## src/rtl/regfile_pkg.sv

```systemverilog
// Shared constants and types for the register-file write-port arbiter.
package regfile_pkg;

    localparam int unsigned DATA_W   = 32;
    localparam int unsigned ADDR_W   = 5;
    localparam int unsigned NUM_REGS = 32;

    typedef enum logic {
        GRANT_A = 1'b0,
        GRANT_B = 1'b1
    } grant_t;

endpackage

```

## src/rtl/rr_arb2.sv

```systemverilog
// Two-way round-robin arbiter; bit 0 is port A, bit 1 is port B.
module rr_arb2
    import regfile_pkg::*;
(
    input  logic       clk,
    input  logic       rst_n,
    input  logic [1:0] req_i,
    input  logic       accept_i,
    output logic [1:0] gnt_o
);

    grant_t last_grant_q;
    grant_t last_grant_d;

    always_ff @(posedge clk or negedge rst_n) begin
        if (!rst_n) begin
            last_grant_q <= GRANT_B;
        end else begin
            last_grant_q <= last_grant_d;
        end
    end

    // Grant depends only on requests and history, never on accept.
    always_comb begin
        gnt_o = 2'b00;
        unique case (req_i)
            2'b01:   gnt_o = 2'b01;
            2'b10:   gnt_o = 2'b10;
            2'b11:   gnt_o = (last_grant_q == GRANT_B) ? 2'b01 : 2'b10;
            default: gnt_o = 2'b00;
        endcase
    end

    always_comb begin
        last_grant_d = last_grant_q;
        if (accept_i && gnt_o[1]) begin
            last_grant_d = GRANT_B;
        end else if (accept_i && gnt_o[0]) begin
            last_grant_d = GRANT_A;
        end
    end

endmodule

```

## src/rtl/regfile_write_arbiter.sv

```systemverilog
// Shares the register-file write port between ALU (A) and load unit (B),
// and tracks in-flight destinations in a pending-write scoreboard.
module regfile_write_arbiter
    import regfile_pkg::*;
(
    input  logic                clk,
    input  logic                rst_n,
    input  logic                a_valid,
    output logic                a_ready,
    input  logic [ADDR_W-1:0]   a_rd,
    input  logic [DATA_W-1:0]   a_data,
    input  logic                b_valid,
    output logic                b_ready,
    input  logic [ADDR_W-1:0]   b_rd,
    input  logic [DATA_W-1:0]   b_data,
    input  logic                issue_valid,
    input  logic [ADDR_W-1:0]   issue_rd,
    output logic                reg_write,
    output logic [ADDR_W-1:0]   write_register,
    output logic [DATA_W-1:0]   write_data,
    output logic [NUM_REGS-1:0] busy
);

    logic [1:0]          gnt;
    logic                accept;
    logic [ADDR_W-1:0]   sel_rd;
    logic [DATA_W-1:0]   sel_data;

    logic                reg_write_q,      reg_write_d;
    logic [ADDR_W-1:0]   write_register_q, write_register_d;
    logic [DATA_W-1:0]   write_data_q,     write_data_d;
    logic [NUM_REGS-1:0] busy_q,           busy_d;

    rr_arb2 u_arb (
        .clk      (clk),
        .rst_n    (rst_n),
        .req_i    ({b_valid, a_valid}),
        .accept_i (accept),
        .gnt_o    (gnt)
    );

    assign a_ready = gnt[0];
    assign b_ready = gnt[1];
    assign accept  = (a_valid && gnt[0]) || (b_valid && gnt[1]);

    always_comb begin
        sel_rd   = a_rd;
        sel_data = a_data;
        if (gnt[1]) begin
            sel_rd   = b_rd;
            sel_data = b_data;
        end
    end

    // x0 requests are consumed but never reach the register file.
    always_comb begin
        reg_write_d      = accept && (sel_rd != '0);
        write_register_d = write_register_q;
        write_data_d     = write_data_q;
        if (accept) begin
            write_register_d = sel_rd;
            write_data_d     = sel_data;
        end
    end

    // Issue set is applied after the writeback clear so the newer owner wins.
    always_comb begin
        busy_d = busy_q;
        if (accept) begin
            busy_d[sel_rd] = 1'b0;
        end
        if (issue_valid && (issue_rd != '0)) begin
            busy_d[issue_rd] = 1'b1;
        end
        busy_d[0] = 1'b0;
    end

    always_ff @(posedge clk or negedge rst_n) begin
        if (!rst_n) begin
            reg_write_q      <= 1'b0;
            write_register_q <= '0;
            write_data_q     <= '0;
            busy_q           <= '0;
        end else begin
            reg_write_q      <= reg_write_d;
            write_register_q <= write_register_d;
            write_data_q     <= write_data_d;
            busy_q           <= busy_d;
        end
    end

    assign reg_write      = reg_write_q;
    assign write_register = write_register_q;
    assign write_data     = write_data_q;
    assign busy           = busy_q;

endmodule

```

## config.mk

```make
export PLATFORM = ihp-sg13g2
export DESIGN_NAME = regfile_write_arbiter
export DESIGN_NICKNAME = d
export VERILOG_FILES = /design/src/rtl/regfile_pkg.sv /design/src/rtl/rr_arb2.sv /design/src/rtl/regfile_write_arbiter.sv
export SDC_FILE = /design/constraint.sdc
export NUM_CORES = 1
export LEC_CHECK = 0
export ABC_AREA = 1
export BUFFER_PORTS_ARGS = -buffer_cell sg13g2_buf_1
export CORE_AREA = 25 25 152 155
export CTS_BUF_LIST = sg13g2_buf_4 sg13g2_buf_8 sg13g2_buf_16
export CTS_CLUSTER_DIAMETER = 60
export DETAILED_ROUTE_END_ITERATION = 8
export DIE_AREA = 0 0 177 180
export PLACE_DENSITY = 0.77
export SLEW_MARGIN = 20
export SYNTH_ARGS = -nofsm -noshare
export SYNTH_HDL_FRONTEND = slang
export SYNTH_HIERARCHICAL = 1
export SYNTH_SLANG_ARGS = --single-unit
```

## constraint.sdc

```tcl
create_clock -name clk -period 1.3 [get_ports clk]
set_input_delay 0.26 -clock clk [delete_from_list [all_inputs] [get_ports clk]]
set_output_delay 0.26 -clock clk [all_outputs]
set_load 0.02 [all_outputs]
```

==> summary.txt, run 1 <==
Placement
  • Final Wtd Congestion: 0.626
  • Detailed Place HPWL: 14400 um
  • Port bufs: 154
  • Worst slack at placement: -0.0424 ns

Setup path
  • Worst setup path category: flip-flop to output pin
  • CP Max Fanout: 7
  • Worst Setup EP: b_ready
  • FF-to-FF Start: u_arb/last_grant_q
  • Crit start category: flip-flop
  • WP data arrival: 0.94 ns
  • WP data required: 1.04 ns
  • CP Launch Point: u_arb/last_grant_q
  • FF-to-FF setup slack: 0.12 ns
  • Worst r2r dst: write_data[27]
  • CP Capture Type: output pin
  • Worst reg2reg path depth: 10

Routing
  • DR vias/cell: 5.32
  • DRT Wirelength: 17300 um
  • DR pass1 iterations: 4
  • DRC: 0
  • Via Count: 3577
  • Final ANT Viol Nets: 0
  • Drt wl/cell: 25.8 um
  • Initial drt markers: 160

STA
  • Max-fanout violation count: 1
  • Post-Route Skew: 0.00700 ns
  • Final Cycle Share: 92.4%
  • Worst hold slack: 0.0288 ns
  • Minimum clock period: 1.20 ns
  • Worst-Margin Slew: 0.363 ns
  • Setup ws final: 0.0982 ns
  • Pins over their slew limit: 0
  • Final Hold Viols: 0
  • Setup violators final: 0
  • F_max: 832 MHz
  • Max transition margin: 85.5%

CTS
  • CTS Buf Count: 17
  • Clock Root Buffer: buf_4
  • Sink Count: 70
  • H-tree Lvls: 4
  • CTS max path bufs: 2
  • Clk slew on worst S/H paths: 0.03 ns
  • Clock Latency Late Sink: 0.45 ns
  • CTS tree: done

Yosys
  • Post-synth net total: 518
  • Xor/xnor share of the synthesized area: 0%
  • Synth cell types: 20
  • Syn avg cell area: 14.6 sq um
  • Simple-gate share of the synthesized area: 30.7%
  • Seq cells post-synth: 70
  • Netlist Area Pre-Place: 0.00634 sq mm
  • Post-synthesis sequential area ratio: 54.1%
  • Mux contribution to synthesized area: 0%
  • Yosys top cell area share: 54.1%
  • Syn. warnings: 4
  • Top cells by area, synth: dfrbpq_1, nand2_1, a21oi_1, o21ai_1, nand2b_1
  • Largest family of logic cells by synthesized area: simple AND/OR/NAND/NOR gates
  • Compound-Gate Fraction of Synth Area: 10.4%
  • Syn Inst Count: 434
  • Dominant cell type by area after synthesis: dfrbpq_1

GRT
  • Residual overflow from global routing: 0
  • Antenna violations before repair: 0
  • Largest net degree at the start of global routing: 17
  • Vias in the first global route: 3676
  • Total track usage: 7.21%
  • First-pass GRT wire length: 25800 um

Power and ir drop
  • P_leak: 512 nW
  • Tot Pwr: 8.86 mW
  • Pwr/cell area: 988 mW/mm^2
  • VDD IR max: 21.8 mV

Final layout
  • Share of layout cells above drive strength 1: 9.51%
  • Diode count: 0
  • Layout Utilization: 55.2%
  • Net count, final: 749
  • Area Growth Syn to Fin: 41.3%
  • Fill count: 915

Outcome
  • Status: finished with violations
  • Failing checks: fanout limit

Die
  • Total core area: 0.0162 sq mm
  • Die W: 177 um
  • Rows: 34
  • Die Area: 0.0319 sq mm
  • IO Pins: 156
  • Initial Utilization: 39.1%
  • Die Ht: 180 um
  • Well-Tap Cells: 0

Min path
  • Hold Crit Depth: 3
  • HP Class: primary input to flip-flop

Flow run
  • Max Cap Violations: 0
area by class of cell:
type	count	area, sq um	area share, %
sequential	70	3430	38.3
multi-input combinational	325	2630	29.3
timing repair buffer	229	1970	22.0
clock buffer	17	740	8.26
inverter	21	127	1.42
clock inverter	10	54.4	0.607
tie	1	7.26	0.0810
metrics by stage:
stage	cell area (sq um)	setup TNS, ns	cells
final	8960	0	673
after global routing	8960	-0.00381	673
after CTS	8830	0	669
after detailed placement	8030	-0.405	642
after global placement	8030	-0.0849	642
after floorplan	6350	0	434
registers in the layout (all words and copies together), names as in the netlist:
register	cells
write_data	32
u_arb/last_grant_q	1
write_register	5
reg_write	1
busy	31
synthesized netlist by cell type:
| master | n |
|---|---|
| dfrbpq_1 | 70 |
| buf_16 | 1 |
| inv_2 | 2 |
| buf_1 | 10 |
| buf_2 | 6 |
| nor2_1 | 40 |
| nor4_1 | 4 |
| nand2_1 | 160 |
| inv_4 | 1 |
| o21ai_1 | 35 |
| nor2_2 | 7 |
| nor2b_2 | 1 |
| nand3_1 | 1 |
| nand2_2 | 1 |
| inv_1 | 18 |
| a21oi_1 | 38 |
| nor2b_1 | 2 |
| nor3_1 | 4 |
| tielo | 1 |
| nand2b_1 | 32 |
cells by family after synthesis:
family	after synthesis
DFF	70
other	1
AOI/OAI and AO/OA	73
buffers and inverters	38
and+or+nand+nor	252
critical path, cell delays in order, from the launching register on:
cell and delay (ns):
dfrbpq_2 0.21, inv_4 0.03, a21oi_2 0.08, buf_8 0.10, buf_8 0.07
worst min-delay path by stage:
stage	startpoint	end	slack, ns
finish	b_data[9]	write_data[9]	0.03
detailed placement	busy[27]	busy[27]	0.28
CTS	b_data[11]	write_data[11]	0.004
global route	b_data[30]	write_data[30]	0.009
floorplan	u_arb/last_grant_q	u_arb/last_grant_q	0.31
global placement	busy[2]	busy[2]	0.27
layout by cell type, fill, tap and decap left out:
cell	n
buf_16	16
inv_2	1
buf_4	5
nand2b_1	32
a21oi_2	1
nand3_1	1
nand2_2	3
nor3_1	4
buf_8	15
buf_1	197
inv_1	28
nor2b_2	1
nor4_1	4
dlygate4sd3_1	2
dfrbpq_2	1
dfrbpq_1	69
tielo	1
nor2b_1	2
buf_2	11
nand2_1	158
inv_4	2
o21ai_1	35
a21oi_1	37
nor2_2	8
nor2_1	39
power breakdown:
group | switching (mW) | internal [mW]
clock | 0.753 | 1.90
combinational | 1.33 | 0.759
sequential | 0.251 | 3.86
total | 2.34 | 6.52
layer usage:
| layer | up-vias | track usage [%] | wire length (um) |
|---|---|---|---|
| Metal1 | 1904 | - | - |
| Metal2 | 1619 | 16.5 | 8490 |
| Metal3 | 54 | 12.6 | 8590 |
| Metal4 | 0 | 0 | 265 |
| Metal5 | - | 0 | 0 |
timing repair:
| item | CTS | global route |
|---|---|---|
| hold buffers | 0 | 2 |
| hold endpoints to repair | 0 | 2 |
| gates resized for setup | 0 | 10 |
| setup endpoints to repair | 0 | 37 |
| setup buffers | 0 | 2 |
(Power assumes the default switching activity.)
==> run 2: changes to the inputs <==
--- a/config.mk
+++ b/config.mk
@@ -7,14 +7,13 @@
 export LEC_CHECK = 0
 export ABC_AREA = 1
 export BUFFER_PORTS_ARGS = -buffer_cell sg13g2_buf_1
-export CORE_AREA = 25 25 152 155
+export CORE_AREA = 25 25 153 156
 export CTS_BUF_LIST = sg13g2_buf_4 sg13g2_buf_8 sg13g2_buf_16
 export CTS_CLUSTER_DIAMETER = 60
 export DETAILED_ROUTE_END_ITERATION = 8
-export DIE_AREA = 0 0 177 180
-export PLACE_DENSITY = 0.77
-export SLEW_MARGIN = 20
+export DIE_AREA = 0 0 178 181
+export PLACE_DENSITY = 0.76
+export SLEW_MARGIN = 15
 export SYNTH_ARGS = -nofsm -noshare
 export SYNTH_HDL_FRONTEND = slang
-export SYNTH_HIERARCHICAL = 1
 export SYNTH_SLANG_ARGS = --single-unit
==> run 2 against run 1 <==
The flow still finishes with violations (fanout limit). Register-to-register slack got worse by 0.05 ns. Critical path depth rose by 3. Worst setup slack got worse by 0.027 ns. Wire length rose by 14%. Synthesized area rose by 0.40%. Fmax fell by 2.2%. Cell count rose by 5.8%.
==> summary.txt, run 2 <==
Outcome
  • Failing checks: fanout limit
  • Status: finished with violations

STA
  • Final Cycle Share: 94.6%
  • Post-Route Skew: 0.0117 ns
  • Max-fanout violation count: 1
  • F_max: 813 MHz
  • Worst-Margin Slew: 0.347 ns
  • Final Hold Viols: 0
  • Worst hold slack: 0.00692 ns
  • Setup ws final: 0.0707 ns
  • Pins over their slew limit: 0
  • Minimum clock period: 1.23 ns
  • Final TNS setup: 0 ns
  • Setup violators final: 0
  • Max transition margin: 86.2%

Yosys
  • Post-synth top cells: nand2_1, nand3_1, dfrbpq_1
  • Dominant cell type by area after synthesis: dfrbpq_1
  • Top cells by area, synth: dfrbpq_1, nand2_1, nand3_1, nand2_2, buf_1
  • Syn. warnings: 1
  • Primary FF master, synth: dfrbpq_1
  • Netlist Area Pre-Place: 0.00637 sq mm
  • Yosys top cell area share: 53.8%
  • Syn avg cell area: 14.7 sq um
  • Syn Inst Count: 433
  • Top-count cell post-synth: nand2_1
  • Post-synth net total: 517
  • Post-synthesis sequential area ratio: 53.8%
  • Seq cells post-synth: 70
  • Synth cell types: 19

Routing
  • Via Count: 3894
  • DRT Wirelength: 19700 um
  • DR pass1 iterations: 4
  • Initial drt markers: 250
  • Metal3 wire len: 8620 um
  • Metal2 WL: 10300 um
  • Final ANT Viol Nets: 0
  • DR vias/cell: 5.47
  • DRC: 0
  • Drt wl/cell: 27.7 um
  • Metal4 WL: 795 um

Placement
  • Final Wtd Congestion: 0.595
  • Detailed Place HPWL: 14700 um
  • Port bufs: 154
  • Worst slack at placement: 0.0224 ns
  • Dpl cell area: 0.00779 sq mm

Setup path
  • CP max stage delay: 0.40 ns
  • FF-to-FF setup slack: 0.07 ns
  • Worst setup path category: flip-flop to flip-flop
  • WP data arrival: 1.57 ns
  • CP Max Fanout: 8
  • Cell Chain, Critical Path: inv_2 > nand2_2 > nand2_2 > buf_2 > nand3_1 > nand3_1 > dlygate4sd3_1
  • CP Capture Type: flip-flop
  • Worst path depth: 7
  • CP Launch Point: u_arb.last_grant_q
  • Worst Setup EP: write_data[7]
  • Worst reg2reg path depth: 7
  • Worst r2r dst: write_data[7]
  • WP data required: 1.64 ns
  • FF-to-FF Start: u_arb.last_grant_q
  • Worst path top cell family by delay: buffers and inverters
  • Crit start category: flip-flop
  • Slowest cell on crit path: dlygate4sd3_1
  • Buf/Inv on CP: 3

CTS
  • CTS Buf Count: 17
  • Clock Root Buffer: buf_4
  • Clock Latency Late Sink: 0.46 ns
  • CTS max path bufs: 2
  • Clk slew on worst S/H paths: 0.04 ns
  • H-tree Lvls: 4
  • Sink Count: 70
  • CTS tree: done

GRT
  • Total track usage: 8.31%
  • Antenna violations before repair: 0
  • First-pass GRT wire length: 29200 um
  • Vias in the first global route: 4011
  • Residual overflow from global routing: 0
  • Largest net degree at the start of global routing: 17

Die
  • Die W: 178 um
  • Well-Tap Cells: 0
  • Initial Utilization: 39.0%
  • Die Area: 0.0322 sq mm
  • Rows: 34
  • Total core area: 0.0163 sq mm
  • Die Ht: 181 um
  • IO Pins: 156

Power and ir drop
  • Pwr/cell area: 786 mW/mm^2
  • P_leak: 497 nW
  • VDD IR max: 13.2 mV

Final layout
  • Share of layout cells above drive strength 1: 7.72%
  • Net count, final: 788
  • Most frequent cells in the layout: nand2_1, buf_1, nand3_1, dfrbpq_1, dlygate4sd3_1
  • Diode count: 0
  • Post-route cell area: 0.00957 sq mm
  • Leading cell type in the layout, fill and taps excluded: nand2_1
  • Area Growth Syn to Fin: 50.2%
  • Max reg flops: 32

Min path
  • HP Class: primary input to flip-flop

Flow run
  • Max Cap Violations: 0
[run 2: where the power goes]
part | switching (mW) | internal [mW] | total [mW]
sequential | 0.156 | 3.44 | 3.59
combinational | 0.762 | 0.491 | 1.25
clock | 0.772 | 1.90 | 2.68
[run 2: cell families after synthesis]
group           after synthesis  synth area share [%]
simple gates                319                  40.6
flops                        70                  53.8
buf+inv                      35                  4.25
compound gates                8                  1.23
other cells                   1                 0.114
[run 2: final cells by class]
type / count / area (sq um)
inverters: 18 / 99.8
flip-flops and latches: 70 / 3430
multi-input cells: 327 / 2660
fillers: 877 / 6780
clock inverters: 10 / 54.4
repair buffers: 269 / 2570
clock buffers: 17 / 740
tie cells: 1 / 7.26
[run 2: tightest hold or removal path, stage by stage]
cell	delay, ns
buf_1	0.05
nand3_1	0.04
nand3_1	0.06
[run 2: worst min path at each step]
stage	startpoint	end	slack [ns]	depth (start not counted)
global placement	busy[15]	busy[15]	0.28	2
CTS	b_data[12]	write_data[12]	0.0003	3
global route	a_data[8]	write_data[8]	0.009	3
floorplan	u_arb.last_grant_q	u_arb.last_grant_q	0.31	3
finish	a_data[29]	write_data[29]	0.007	3
detailed placement	busy[15]	busy[15]	0.28	2
[run 2: stage by stage]
stage	utilization, %	total power [mW]	std cells
after floorplan	-	4.19	433
after global placement	47.7	4.71	625
after detailed placement	47.7	4.75	625
after CTS	58.0	7.54	706
after global routing	58.5	7.79	712
final	58.5	7.52	712
[run 2: per-layer routing]
metal,GRT usage [%],vias to the layer above,share of wire [%]
Metal1,-,1988,-
Metal2,21.2,1770,52
Metal3,12.7,136,44
Metal4,0.248,0,4.0
Metal5,0,-,0
[run 2: repair_timing]
item | CTS | global route
hold endpoints to repair | 29 | 3
cloned | 0 | 0
pin swaps | 1 | 1
setup buffers | 1 | 3
hold buffers | 53 | 3
setup endpoints to repair | 1 | 5
resized for setup | 4 | 3
==> run 3: changes to the inputs <==
--- a/config.mk
+++ b/config.mk
@@ -13,6 +13,7 @@
 export DETAILED_ROUTE_END_ITERATION = 8
 export DIE_AREA = 0 0 178 181
 export PLACE_DENSITY = 0.76
+export REMOVE_ABC_BUFFERS = 1
 export SLEW_MARGIN = 15
 export SYNTH_ARGS = -nofsm -noshare
 export SYNTH_HDL_FRONTEND = slang
==> run 3 against run 2 <==
The flow still finishes with violations (fanout limit). Cell count is 3.2% lower. Critical path depth is 3 lower. Register-to-register slack better by 0.05 ns. Sequential share of layout area is 1.4 points higher. Highest routed layer is now Metal5.
==> summary.txt, run 3 (synthesis results as in run 2) <==
Setup path
  • Worst Setup EP: b_ready
  • FF-to-FF Start: u_arb.last_grant_q
  • Worst r2r dst: write_data[4]
  • CP Capture Type: output pin
  • CP Max Fanout: 5
  • Worst setup path category: flip-flop to output pin
  • Crit start category: flip-flop
  • CP Launch Point: u_arb.last_grant_q
  • WP data arrival: 0.96 ns
  • Worst reg2reg path depth: 7
  • WP data required: 1.04 ns
  • FF-to-FF setup slack: 0.12 ns

CTS
  • CTS Buf Count: 17
  • Clk slew on worst S/H paths: 0.03 ns
  • Clock Root Buffer: buf_4
  • CTS tree: done
  • Sink Count: 70
  • Clock Latency Late Sink: 0.45 ns
  • CTS max path bufs: 2
  • H-tree Lvls: 4

STA
  • Worst-Margin Slew: 0.414 ns
  • Post-Route Skew: 0.00670 ns
  • F_max: 822 MHz
  • Max transition margin: 83.5%
  • Pins over their slew limit: 0
  • Final Cycle Share: 93.6%
  • Unrepaired setup endpoints after global routing: false
  • Final Hold Viols: 0
  • Setup violators final: 0
  • Minimum clock period: 1.22 ns
  • Worst hold slack: 0.0110 ns
  • Max-fanout violation count: 1
  • Setup ws final: 0.0827 ns

Power and ir drop
  • Tot Pwr: 7.46 mW
  • VDD IR max: 44.3 mV
  • P_leak: 514 nW
  • Pwr/cell area: 809 mW/mm^2

Placement
  • Final Wtd Congestion: 0.636
  • Port bufs: 154
  • Worst slack at placement: -0.0464 ns
  • Detailed Place HPWL: 15000 um
  • Placed insts: 620

Final layout
  • Leading cell type in the layout, fill and taps excluded: nand2_1
  • Layout Utilization: 56.4%
  • Max reg flops: 32
  • Most frequent cells in the layout: nand2_1, buf_1, nand3_1, dfrbpq_1, dlygate4sd3_1
  • Finished Layout Cells: 689
  • Fill count: 893
  • Net count, final: 765
  • Diode count: 0
  • Share of layout cells above drive strength 1: 7.98%
  • Area Growth Syn to Fin: 44.7%

Die
  • Total core area: 0.0163 sq mm
  • Initial Utilization: 39.0%
  • Die Area: 0.0322 sq mm
  • IO Pins: 156
  • Die Ht: 181 um
  • Die W: 178 um
  • Rows: 34
  • Well-Tap Cells: 0

GRT
  • Total track usage: 7.81%
  • Largest net degree at the start of global routing: 17
  • Residual overflow from global routing: 0
  • Vias in the first global route: 3874
  • Antenna violations before repair: 0
  • First-pass GRT wire length: 27900 um

Flow run
  • Max Cap Violations: 0

Min path
  • HP Class: primary input to flip-flop

Outcome
  • Failing checks: fanout limit
  • Status: finished with violations

Routing
  • DRC: 0
  • DRT Wirelength: 19600 um
  • Initial drt markers: 246
  • Via Count: 3836
  • DR vias/cell: 5.57
  • DR pass1 iterations: 4
  • Drt wl/cell: 28.5 um
  • Final ANT Viol Nets: 0
## run 3: report_power, final
part / total, mW / internal (mW) / switching [mW]
Clock: 2.65 / 1.90 / 0.752
Sequential: 3.59 / 3.44 / 0.151
Combinational: 1.22 / 0.449 / 0.769
Total: 7.46 / 5.78 / 1.67
## run 3: stage by stage
step | TNS, ns | cell area, sq um
6_report | 0 | 9220
5_1_grt | 0 | 9220
4_1_cts | 0 | 8980
3_5_place_dp | -0.357 | 7730
3_3_place_gp | 0 | 7730
2_1_floorplan | -0.386 | 6200
## run 3: layout make-up
type	count	area, sq um	area share [%]
Sequential cell	70	3430	37.2
Multi-Input combinational cell	327	2660	28.9
Timing Repair Buffer	246	2220	24.1
Clock buffer	17	740	8.03
Inverter	18	99.8	1.08
Clock inverter	10	54.4	0.591
Tie cell	1	7.26	0.0788
## run 3: how the worst min path moves through the flow
stage	startpoint	to	slack, ns	cells past startpoint
final	b_data[31]	write_data[31]	0.01	3
after global routing	b_data[29]	write_data[29]	-0.008	3
after CTS	b_data[12]	write_data[12]	0.0008	3
after detailed placement	busy[29]	busy[29]	0.28	2
after global placement	busy[7]	busy[7]	0.28	2
after floorplan	u_arb.last_grant_q	u_arb.last_grant_q	0.31	3
## run 3: layer usage
layer / up-vias / global-route usage, % / wire length [um]
Metal1: 1942 / - / -
Metal2: 1755 / 18.4 / 9890
Metal3: 123 / 13.3 / 9150
Metal4: 16 / 0.0413 / 462
Metal5: - / 0 / 141
## run 3: what timing repair did
action                                  4_1_cts  5_1_grt
resized for setup                             4        5
hold buffers                                 26       12
endpoints found under the setup margin        1       10
endpoints found under the hold margin        18        8
setup buffers                                 1        3
## run 3: worst max-delay path, cell delays in order (launching register included)
cell and delay, ns:
dfrbpq_2 0.19, inv_2 0.04, a21oi_2 0.09, buf_8 0.10, buf_8 0.08
